**config.mk**
```make
export PLATFORM = asap7
export DESIGN_NAME = glitch_sweep
export DESIGN_NICKNAME = d
export VERILOG_FILES = /design/src/rtl/glitch_sweep.sv
export SDC_FILE = /design/constraint.sdc
export NUM_CORES = 1
export LEC_CHECK = 0
export CORE_MARGIN = 3
export CORE_UTILIZATION = 40
export CORNER = TC
export DETAILED_ROUTE_END_ITERATION = 8
export DONT_BUFFER_PORTS = 1
export PLACE_DENSITY = 0.64
export SLEW_MARGIN = 15
export SYNTH_ARGS = -nofsm -noshare
export SYNTH_HDL_FRONTEND = slang
export SYNTH_SLANG_ARGS = --single-unit
```
**constraint.sdc**
```tcl
# times in ps, capacitances in fF
create_clock -name clk_in -period 870 [get_ports clk_in]
set_input_delay 87 -clock clk_in [delete_from_list [all_inputs] [get_ports clk_in]]
set_output_delay 87 -clock clk_in [all_outputs]
set_load 0.5 [all_outputs]
```
**src/rtl/glitch_sweep.sv**
```systemverilog
`default_nettype none
// +--------------------------------------------------------------------------+
// | Module  : glitch_sweep                                                   |
// | Brief   : Sweeps delay/width points, loading one schedule per attempt    |
// |           into the glitch engine command FIFO.                           |
// | Revision: 1.0  initial release                                           |
// +--------------------------------------------------------------------------+
module glitch_sweep #(
  parameter int FIFO_DEPTH  = 4,
  parameter int ARM_TIMEOUT = 65535
) (
  input  logic        clk_in,
  input  logic        rst,
  input  logic        start,
  input  logic        abort,
  input  logic [15:0] cfg_dly_lo,
  input  logic [15:0] cfg_dly_hi,
  input  logic [15:0] cfg_dly_step,
  input  logic [7:0]  cfg_wid_lo,
  input  logic [7:0]  cfg_wid_hi,
  input  logic [7:0]  cfg_wid_step,
  input  logic [7:0]  cfg_mode,
  input  logic [7:0]  cfg_repeats,
  input  logic        fifo_full,
  input  logic        glitch_ready,
  output logic        fifo_we,
  output logic [31:0] fifo_din,
  output logic        fifo_clr,
  output logic        busy,
  output logic        done,
  output logic        err,
  output logic [15:0] cur_delay,
  output logic [7:0]  cur_width,
  output logic [31:0] attempt_cnt
);

  localparam logic [2:0] c_st_idle = 3'd0;
  localparam logic [2:0] c_st_fill = 3'd1;
  localparam logic [2:0] c_st_arm  = 3'd2;
  localparam logic [2:0] c_st_run  = 3'd3;
  localparam logic [2:0] c_st_next = 3'd4;

  localparam logic [31:0] c_last_word = 32'(FIFO_DEPTH - 1);
  localparam logic [31:0] c_tmo_last  = (ARM_TIMEOUT > 0) ? 32'(ARM_TIMEOUT - 1) : 32'd0;

  logic [2:0]  r_state, w_state_nxt;
  logic [15:0] r_dly_hi, r_dly_step;
  logic [7:0]  r_wid_lo, r_wid_hi, r_wid_step, r_mode, r_repeats;
  logic [15:0] r_cur_delay;
  logic [7:0]  r_cur_width, r_rep_cnt;
  logic [31:0] r_word_cnt, r_tmo_cnt, r_attempt_cnt, r_din;
  logic        r_we, r_clr, r_done, r_err;

  logic        w_valid_range, w_accept, w_reject, w_write, w_last_word;
  logic        w_timeout, w_abort, w_rep_more, w_wid_wrap, w_dly_end, w_sweep_end;
  logic [8:0]  w_wid_sum;
  logic [16:0] w_dly_sum;

  always_ff @(posedge clk_in) begin
    if (rst) r_state <= c_st_idle;
    else     r_state <= w_state_nxt;
  end

  always_comb begin
    w_state_nxt = r_state;
    case (r_state)
      c_st_idle: if (w_accept) w_state_nxt = c_st_fill;
      c_st_fill: if (w_write && w_last_word) w_state_nxt = c_st_arm;
      c_st_arm: begin
        if (!glitch_ready)  w_state_nxt = c_st_run;
        else if (w_timeout) w_state_nxt = c_st_idle;
      end
      c_st_run:  if (glitch_ready) w_state_nxt = c_st_next;
      c_st_next: w_state_nxt = w_sweep_end ? c_st_idle : c_st_fill;
      default:   w_state_nxt = c_st_idle;
    endcase
    if (w_abort) w_state_nxt = c_st_idle;
  end

  // Widened sums make an 8/16-bit carry look like overshooting the upper bound.
  always_comb begin
    busy          = (r_state != c_st_idle);
    w_abort       = abort && busy;
    w_valid_range = (cfg_dly_lo <= cfg_dly_hi) && (cfg_wid_lo <= cfg_wid_hi);
    w_accept      = (r_state == c_st_idle) && start && !abort && w_valid_range;
    w_reject      = (r_state == c_st_idle) && start && !abort && !w_valid_range;
    w_write       = (r_state == c_st_fill) && !fifo_full;
    w_last_word   = (r_word_cnt == c_last_word);
    w_timeout     = glitch_ready && (r_tmo_cnt >= c_tmo_last);
    w_rep_more    = ({1'b0, r_rep_cnt} + 9'd1) < {1'b0, r_repeats};
    w_wid_sum     = {1'b0, r_cur_width} + {1'b0, r_wid_step};
    w_wid_wrap    = w_wid_sum > {1'b0, r_wid_hi};
    w_dly_sum     = {1'b0, r_cur_delay} + {1'b0, r_dly_step};
    w_dly_end     = w_dly_sum > {1'b0, r_dly_hi};
    w_sweep_end   = !w_rep_more && w_wid_wrap && w_dly_end;
  end

  always_ff @(posedge clk_in) begin
    if (rst) begin
      r_dly_hi      <= 16'd0;
      r_dly_step    <= 16'd0;
      r_wid_lo      <= 8'd0;
      r_wid_hi      <= 8'd0;
      r_wid_step    <= 8'd0;
      r_mode        <= 8'd0;
      r_repeats     <= 8'd0;
      r_cur_delay   <= 16'd0;
      r_cur_width   <= 8'd0;
      r_rep_cnt     <= 8'd0;
      r_word_cnt    <= 32'd0;
      r_tmo_cnt     <= 32'd0;
      r_attempt_cnt <= 32'd0;
      r_din         <= 32'd0;
      r_we          <= 1'b0;
      r_clr         <= 1'b0;
      r_done        <= 1'b0;
      r_err         <= 1'b0;
    end else begin
      r_we   <= 1'b0;
      r_clr  <= 1'b0;
      r_done <= 1'b0;
      if (w_abort) begin
        r_clr <= 1'b1;
      end else begin
        case (r_state)
          c_st_idle: begin
            if (w_accept) begin
              r_dly_hi      <= cfg_dly_hi;
              r_dly_step    <= (cfg_dly_step == 16'd0) ? 16'd1 : cfg_dly_step;
              r_wid_lo      <= cfg_wid_lo;
              r_wid_hi      <= cfg_wid_hi;
              r_wid_step    <= (cfg_wid_step == 8'd0) ? 8'd1 : cfg_wid_step;
              r_mode        <= cfg_mode;
              r_repeats     <= (cfg_repeats == 8'd0) ? 8'd1 : cfg_repeats;
              r_cur_delay   <= cfg_dly_lo;
              r_cur_width   <= cfg_wid_lo;
              r_attempt_cnt <= 32'd0;
              r_err         <= 1'b0;
              r_rep_cnt     <= 8'd0;
              r_word_cnt    <= 32'd0;
            end else if (w_reject) begin
              r_err  <= 1'b1;
              r_done <= 1'b1;
            end
          end
          c_st_fill: begin
            if (w_write) begin
              r_we  <= 1'b1;
              r_din <= (r_word_cnt == 32'd0) ? {r_cur_delay, r_cur_width, r_mode}
                                             : {24'h0, r_mode};
              if (w_last_word) begin
                r_word_cnt <= 32'd0;
                r_tmo_cnt  <= 32'd0;
              end else begin
                r_word_cnt <= r_word_cnt + 32'd1;
              end
            end
          end
          c_st_arm: begin
            if (glitch_ready) begin
              if (w_timeout) begin
                r_err <= 1'b1;
                r_clr <= 1'b1;
              end else begin
                r_tmo_cnt <= r_tmo_cnt + 32'd1;
              end
            end
          end
          c_st_run: begin
            if (glitch_ready) r_attempt_cnt <= r_attempt_cnt + 32'd1;
          end
          c_st_next: begin
            if (w_rep_more) begin
              r_rep_cnt <= r_rep_cnt + 8'd1;
            end else begin
              r_rep_cnt <= 8'd0;
              if (!w_wid_wrap) begin
                r_cur_width <= w_wid_sum[7:0];
              end else if (!w_dly_end) begin
                r_cur_width <= r_wid_lo;
                r_cur_delay <= w_dly_sum[15:0];
              end else begin
                r_done <= 1'b1;
              end
            end
          end
          default: ;
        endcase
      end
    end
  end

  assign fifo_we     = r_we;
  assign fifo_din    = r_din;
  assign fifo_clr    = r_clr;
  assign done        = r_done;
  assign err         = r_err;
  assign cur_delay   = r_cur_delay;
  assign cur_width   = r_cur_width;
  assign attempt_cnt = r_attempt_cnt;

endmodule
`default_nettype wire

```
==> results.json, run 1 <==
{
  "synthTopCellsByCount": "239 x DFFHQNx1, 167 x INVx1, 143 x NAND2x1, 133 x OA211x2, 96 x BUFx2",
  "ir_drop_mv": 1.747,
  "track_usage_pct": 6.693,
  "final_layout_size_suffix_gt1_share_pct": 34.08,
  "hold_buffers": 0,
  "critPathLaunchType": "register",
  "synth_area_leaders": "DFFHQNx1 35%, OA211x2 7.8%, NAND2x1 6.3%",
  "crit_required_ps": 937,
  "cts.sinks": 239,
  "synth_nets": 1644,
  "drtIter0Drc": 344,
  "grt_pass1_wl_mm": 6.869,
  "finClkSkew_ps": 8.991,
  "h-tree-depth": 1,
  "finalCriticalPeriod_ps": 678.4,
  "power_density_nw_per_um2": 5261,
  "p_sw_uw": 343.2,
  "drc": 0,
  "tightest_slew_ps": 291.7,
  "routedWlPerCell_um": 2.867,
  "fin_util_pct": 41.96,
  "hp-class": "input port to register",
  "place.gp.congestion": 0.5761,
  "outcome": "finished, final reports clean",
  "synth_ff_type": "DFFHQNx1",
  "postSynthCellCount": 1546,
  "io_buffers": 0,
  "ys_warn_count": 1,
  "finalHoldViolations": 0,
  "cp-end-kind": "register",
  "async_flop_share_pct": 0,
  "share_comb_of_total_power_pct": 32.0,
  "via_per_inst": 8.254,
  "overflow": 0,
  "yosysMostFrequentCell": "DFFHQNx1",
  "wl_m3_mm": 2.116,
  "seq_area_frac_synth_pct": 35.09,
  "netSwitchingFraction_pct": 31.96,
  "tns_ps": 0,
  "maxCapViolations": 0,
  "fin_nets": 1567,
  "cellLeakagePower_nw": 194.7,
  "fp.dieH_um": 28.28,
  "cts-root-buf": "BUFx8",
  "wl_mm": 4.704,
  "diodes": 0,
  "post-cts-setup-buffer-count": 0,
  "cts_made_buffers": 16,
  "placed_cells": 1613,
  "internal_power_uw": 730.6,
  "coreArea_um2": 486.6,
  "sequentialPowerShare_pct": 39.7,
  "m4_wirelength_um": 524,
  "synth_top_area_cell": "DFFHQNx1",
  "rsz0062_at_grt": "no",
  "die_area_um2": 799.9,
  "grt_pass1_vias": 11860,
  "syn_area_um2": 198.6,
  "p_total_mw": 1.074,
  "dr_total_vias": 13550,
  "die_w_um": 28.28,
  "finalCritPeriodShare_pct": 77.98,
  "grt_max_degree": 101,
  "relSlewSlack_pct": 8.843,
  "ys_ff_latch": 239,
  "max_clock_freq_mhz": 1474,
  "rows": 81,
  "yosysUniqueCellTypes": 42,
  "clkTransAtPathRegs_ps": 17,
  "design.portCount": 187,
  "tritoncts": "built",
  "crit_fanout": 23,
  "syn2layout_area_growth_pct": 2.797,
  "finalSetupViolCount": 0,
  "wl_m2_mm": 1.807,
  "cp.arrival_ps": 746,
  "place_area_um2": 196.4,
  "cts_buffer_depth": 3,
  "final_cells": 1641,
  "start_util_pct": 40.82,
  "fin_area_um2": 204.2,
  "hpwl_mm": 3.552,
  "power_frac_clock_pct": 28.3,
  "crit_type": "register to register",
  "clock_latency_ps": 86,
  "drt-pass1-iter-count": 4,
  "drv_slew": 0,
  "cts_resized": 0,
  "syn_area_per_cell_um2": 0.1285,
  "postRouteAntennaNets": 0,
  "yosys.area.top_type_share_pct": 35.09
}
[routing by layer]
metal | up-vias | GRT usage [%] | share of wire, %
M7 | - | 0 | 0
M6 | 0 | 0 | 0
M5 | 0 | 2.230 | 5.4
M4 | 156 | 2.810 | 11
M3 | 737 | 12.78 | 45
M2 | 7477 | 14.87 | 38
M1 | 5175 | - | -
[power by group through the flow]
stage	sequential (mW)	combinational [mW]	clock [mW]
3_5_place_dp	0.438	0.344	0
2_1_floorplan	0.413	0.338	0
5_1_grt	0.429	0.363	0.317
4_1_cts	0.427	0.346	0.308
6_report	0.427	0.344	0.304
3_3_place_gp	0.437	0.342	0
[area by class of cell]
class                   count  area (um^2)
fillers                  2278        282.4
flip-flops and latches    239        69.69
multi-input cells        1039        114.2
repair buffers              4       0.4082
well taps                 162        4.724
clock buffers              23        7.086
clock inverters             5       0.6415
inverters                 169        7.436
[worst paths after layout]
kind | from | endpoint | slack, ps | cells after the start
max | cur_width[0] | cur_delay[11] | 192 | 17
min | rst | fifo_din[26] | 9 | 1
min reg2reg | r_tmo_cnt[31] | r_tmo_cnt[31] | 54 | 1
max reg2reg | cur_width[0] | cur_delay[11] | 192 | 17
[state kept, by name, summed over array words and instances, names as in the netlist]
signal and flops:
fifo_we 1, r_state 3, fifo_din 32, r_tmo_cnt 32, err 1, r_repeats 8, r_wid_step 8, r_dly_hi 16
attempt_cnt 32, r_wid_lo 8, r_rep_cnt 8, r_word_cnt 32, r_dly_step 16, done 1, cur_delay 16, fifo_clr 1
cur_width 8, r_mode 8, r_wid_hi 8
[placed cells by master (no fill, tap or decap), types with 9 or more instances in the layout]
master | synthesis | final
AND2x2 | 64 | 64
AND3x1 | 52 | 52
AND4x1 | 16 | 16
AND5x1 | 9 | 9
AO21x1 | 48 | 48
AO22x1 | 12 | 12
AOI211x1 | 12 | 12
AOI21x1 | 24 | 24
BUFx16f | 0 | 14
DFFHQNx1 | 239 | 239
INVx1 | 167 | 166
MAJx2 | 27 | 27
NAND2x1 | 143 | 143
NOR2x1 | 56 | 56
OA211x2 | 133 | 133
OA21x2 | 73 | 73
OAI21x1 | 30 | 30
OR2x2 | 42 | 42
OR3x1 | 71 | 71
OR4x1 | 49 | 49
OR5x1 | 20 | 20
XNOR2x2 | 61 | 61
XOR2x2 | 48 | 48
[kinds of logic after synthesis]
logic type      synth area share, %
buf+inv                       7.422
compound gates                22.03
flops                         35.09
fa+ha+maj                     2.195
xor+xnor                      8.802
simple gates                  24.46
[critical path, cell delays in order (launching register included)]
cell and delay (ps):
DFFHQNx1 72, NOR2x1 23, FAx1 25, INVx1 18, FAx1 31, INVx1 20
FAx1 36, MAJx2 38, MAJx2 27, XNOR2x2 39, OR2x2 23, OA211x2 36
AO21x1 72, AND3x1 37, AO21x1 20, OA21x2 42, INVx2 47, OA211x2 39
[through the flow]
stage	worst slack, ps	hold slack [ps]
after floorplan	270.3	51.13
after global placement	212.2	52.96
after detailed placement	200.8	53.50
after CTS	201.0	2.678
after global routing	164.1	4.474
final	191.6	8.641
(Power assumes the default switching activity.)
==> run 2, diff against run 1 <==
--- a/config.mk
+++ b/config.mk
@@ -10,7 +10,7 @@
 export CORNER = TC
 export DETAILED_ROUTE_END_ITERATION = 8
 export DONT_BUFFER_PORTS = 1
-export PLACE_DENSITY = 0.64
+export PLACE_DENSITY = 0.66
 export SLEW_MARGIN = 15
 export SYNTH_ARGS = -nofsm -noshare
 export SYNTH_HDL_FRONTEND = slang
==> constraint.sdc (replaced) <==
# times in ps, capacitances in fF
create_clock -name clk_in -period 620 [get_ports clk_in]
set_input_delay 62 -clock clk_in [delete_from_list [all_inputs] [get_ports clk_in]]
set_output_delay 62 -clock clk_in [all_outputs]
set_load 0.5 [all_outputs]
==> results.json, run 2 (synthesized netlist as in run 1, its figures left out) <==
{
  "netSwitchingFraction_pct": 32.18,
  "post-place-ws_ps": 21.92,
  "finalCriticalPeriod_ps": 592.5,
  "crit_required_ps": 682,
  "grt_pass1_vias": 12440,
  "tightest_slew_ps": 284.0,
  "die_w_um": 28.28,
  "syn2layout_area_growth_pct": 5.660,
  "cts.sinks": 239,
  "tns_ps": 0,
  "cts-root-buf": "BUFx8",
  "rows": 81,
  "dr_total_vias": 13720,
  "critPathLaunchType": "register",
  "final_layout_size_suffix_gt1_share_pct": 37.50,
  "internal_power_mw": 1.017,
  "p_sw_uw": 482.8,
  "cts_buffer_depth": 3,
  "drt-pass1-iter-count": 4,
  "grt_max_degree": 127,
  "gr-usage-m2_pct": 15.68,
  "grt_use_m3_pct": 13.52,
  "coreArea_um2": 486.6,
  "hpwl_mm": 3.590,
  "clock_latency_ps": 89,
  "grt-busiest-layer": "M2",
  "postRouteAntennaNets": 0,
  "clkTransAtPathRegs_ps": 19,
  "start_util_pct": 40.82,
  "wl_m2_mm": 1.900,
  "overflow": 0,
  "die_area_um2": 799.9,
  "place.gp.congestion": 0.5791,
  "io_buffers": 0,
  "cts_made_buffers": 16,
  "ir_drop_mv": 2.192,
  "relSlewSlack_pct": 11.25,
  "finalCritPeriodShare_pct": 95.57,
  "rsz0062_at_grt": "no",
  "wl_m3_mm": 2.234,
  "h-tree-depth": 1,
  "max_clock_freq_mhz": 1688,
  "fillers": 2309,
  "diodes": 0,
  "maxCapViolations": 0,
  "sequentialPowerShare_pct": 39.6,
  "layout_commonest_cell": "DFFHQNx1",
  "drv_slew": 0,
  "tritoncts": "built",
  "outcome": "finished, final reports clean",
  "hold_ws_ps": 3.331,
  "finClkSkew_ps": 10.00,
  "cp-end-kind": "register",
  "crit_fanout": 23,
  "cp.arrival_ps": 655,
  "fp.dieH_um": 28.28,
  "power_density_nw_per_um2": 7150,
  "design.portCount": 187,
  "wl_mm": 4.954,
  "power_frac_clock_pct": 26.3,
  "crit_type": "register to register",
  "track_usage_pct": 7.107,
  "via_per_inst": 7.967,
  "routedWlPerCell_um": 2.877,
  "p_total_mw": 1.500,
  "layout_common_cells": "239 x DFFHQNx1, 166 x INVx1, 143 x NAND2x1, 133 x OA211x2, 73 x OA21x2",
  "share_comb_of_total_power_pct": 34.1,
  "fin_nets": 1650,
  "drc": 0,
  "grt_pass1_wl_mm": 7.248,
  "drtIter0Drc": 425,
  "m4_wirelength_um": 530,
  "cellLeakagePower_nw": 201.8,
  "hp-class": "input port to register",
  "finalHoldViolations": 0,
  "m4_usage_pct": 3.040,
  "finalSetupViolCount": 0,
  "setup_ws_ps": 27.50
}
[run 2: critical path: stages, from the launching register on]
cell and delay, ps:
DFFHQNx1 66, NOR2x1 21, FAx1 24, INVx1 17, FAx1 31, INVx1 20
FAx1 35, MAJx2 37, MAJx2 26, XNOR2x2 38, OR2x2 23, OA211x2 36
AO21x1 27, AND3x1 20, AO21x1 19, OA21x2 46, OA211x2 60, AOI211x1 15
[run 2: metal layers]
metal  part of all wire (%)  vias to the layer above
M5                      5.6                        2
M6                        0                        2
M2                       38                     7491
M4                       11                      148
M1                        -                     5339
M7                     0.16                        -
M3                       45                      738
[run 2: worst paths after layout]
kind / start / endpoint / slack [ps] / cells after the start
setup / recovery: cur_width[0] / cur_delay[10] / 27 / 17
setup reg to reg: cur_width[0] / cur_delay[10] / 27 / 17
hold / removal: cfg_dly_lo[9] / cur_delay[9] / 3 / 3
hold reg to reg: r_tmo_cnt[31] / r_tmo_cnt[31] / 54 / 1
[run 2: cell type report]
type	instances	area (um^2)	area share, %
flip-flops and latches	239	69.69	33.21
clock buffers	24	6.605	3.147
repair buffers	87	7.057	3.363
clock inverters	2	0.1458	0.06948
multi-input cells	1039	114.2	54.41
inverters	169	7.450	3.550
well taps	162	4.724	2.251
[run 2: power by group through the flow]
stage	registers [mW]	logic (mW)	clock network [mW]
6_report	0.594	0.512	0.395
5_1_grt	0.597	0.538	0.411
4_1_cts	0.595	0.510	0.399
3_5_place_dp	0.609	0.498	0
3_3_place_gp	0.609	0.495	0
2_1_floorplan	0.579	0.475	0
[run 2: timing repair]
item | 4_1_cts | 5_1_grt
resized for setup | 0 | 1
endpoints found under the hold margin | 99 | 0
setup buffers | 0 | 3
endpoints found under the setup margin | 0 | 3
hold buffers | 70 | 0
[run 2: stage by stage]
stage | utilization (%) | instance area [um^2] | cells
floorplan | - | 198.6 | 1546
global placement | 40.55 | 197.3 | 1622
detailed placement | 40.55 | 197.3 | 1622
CTS | 42.98 | 209.1 | 1718
global route | 43.13 | 209.9 | 1722
finish | 43.13 | 209.9 | 1722
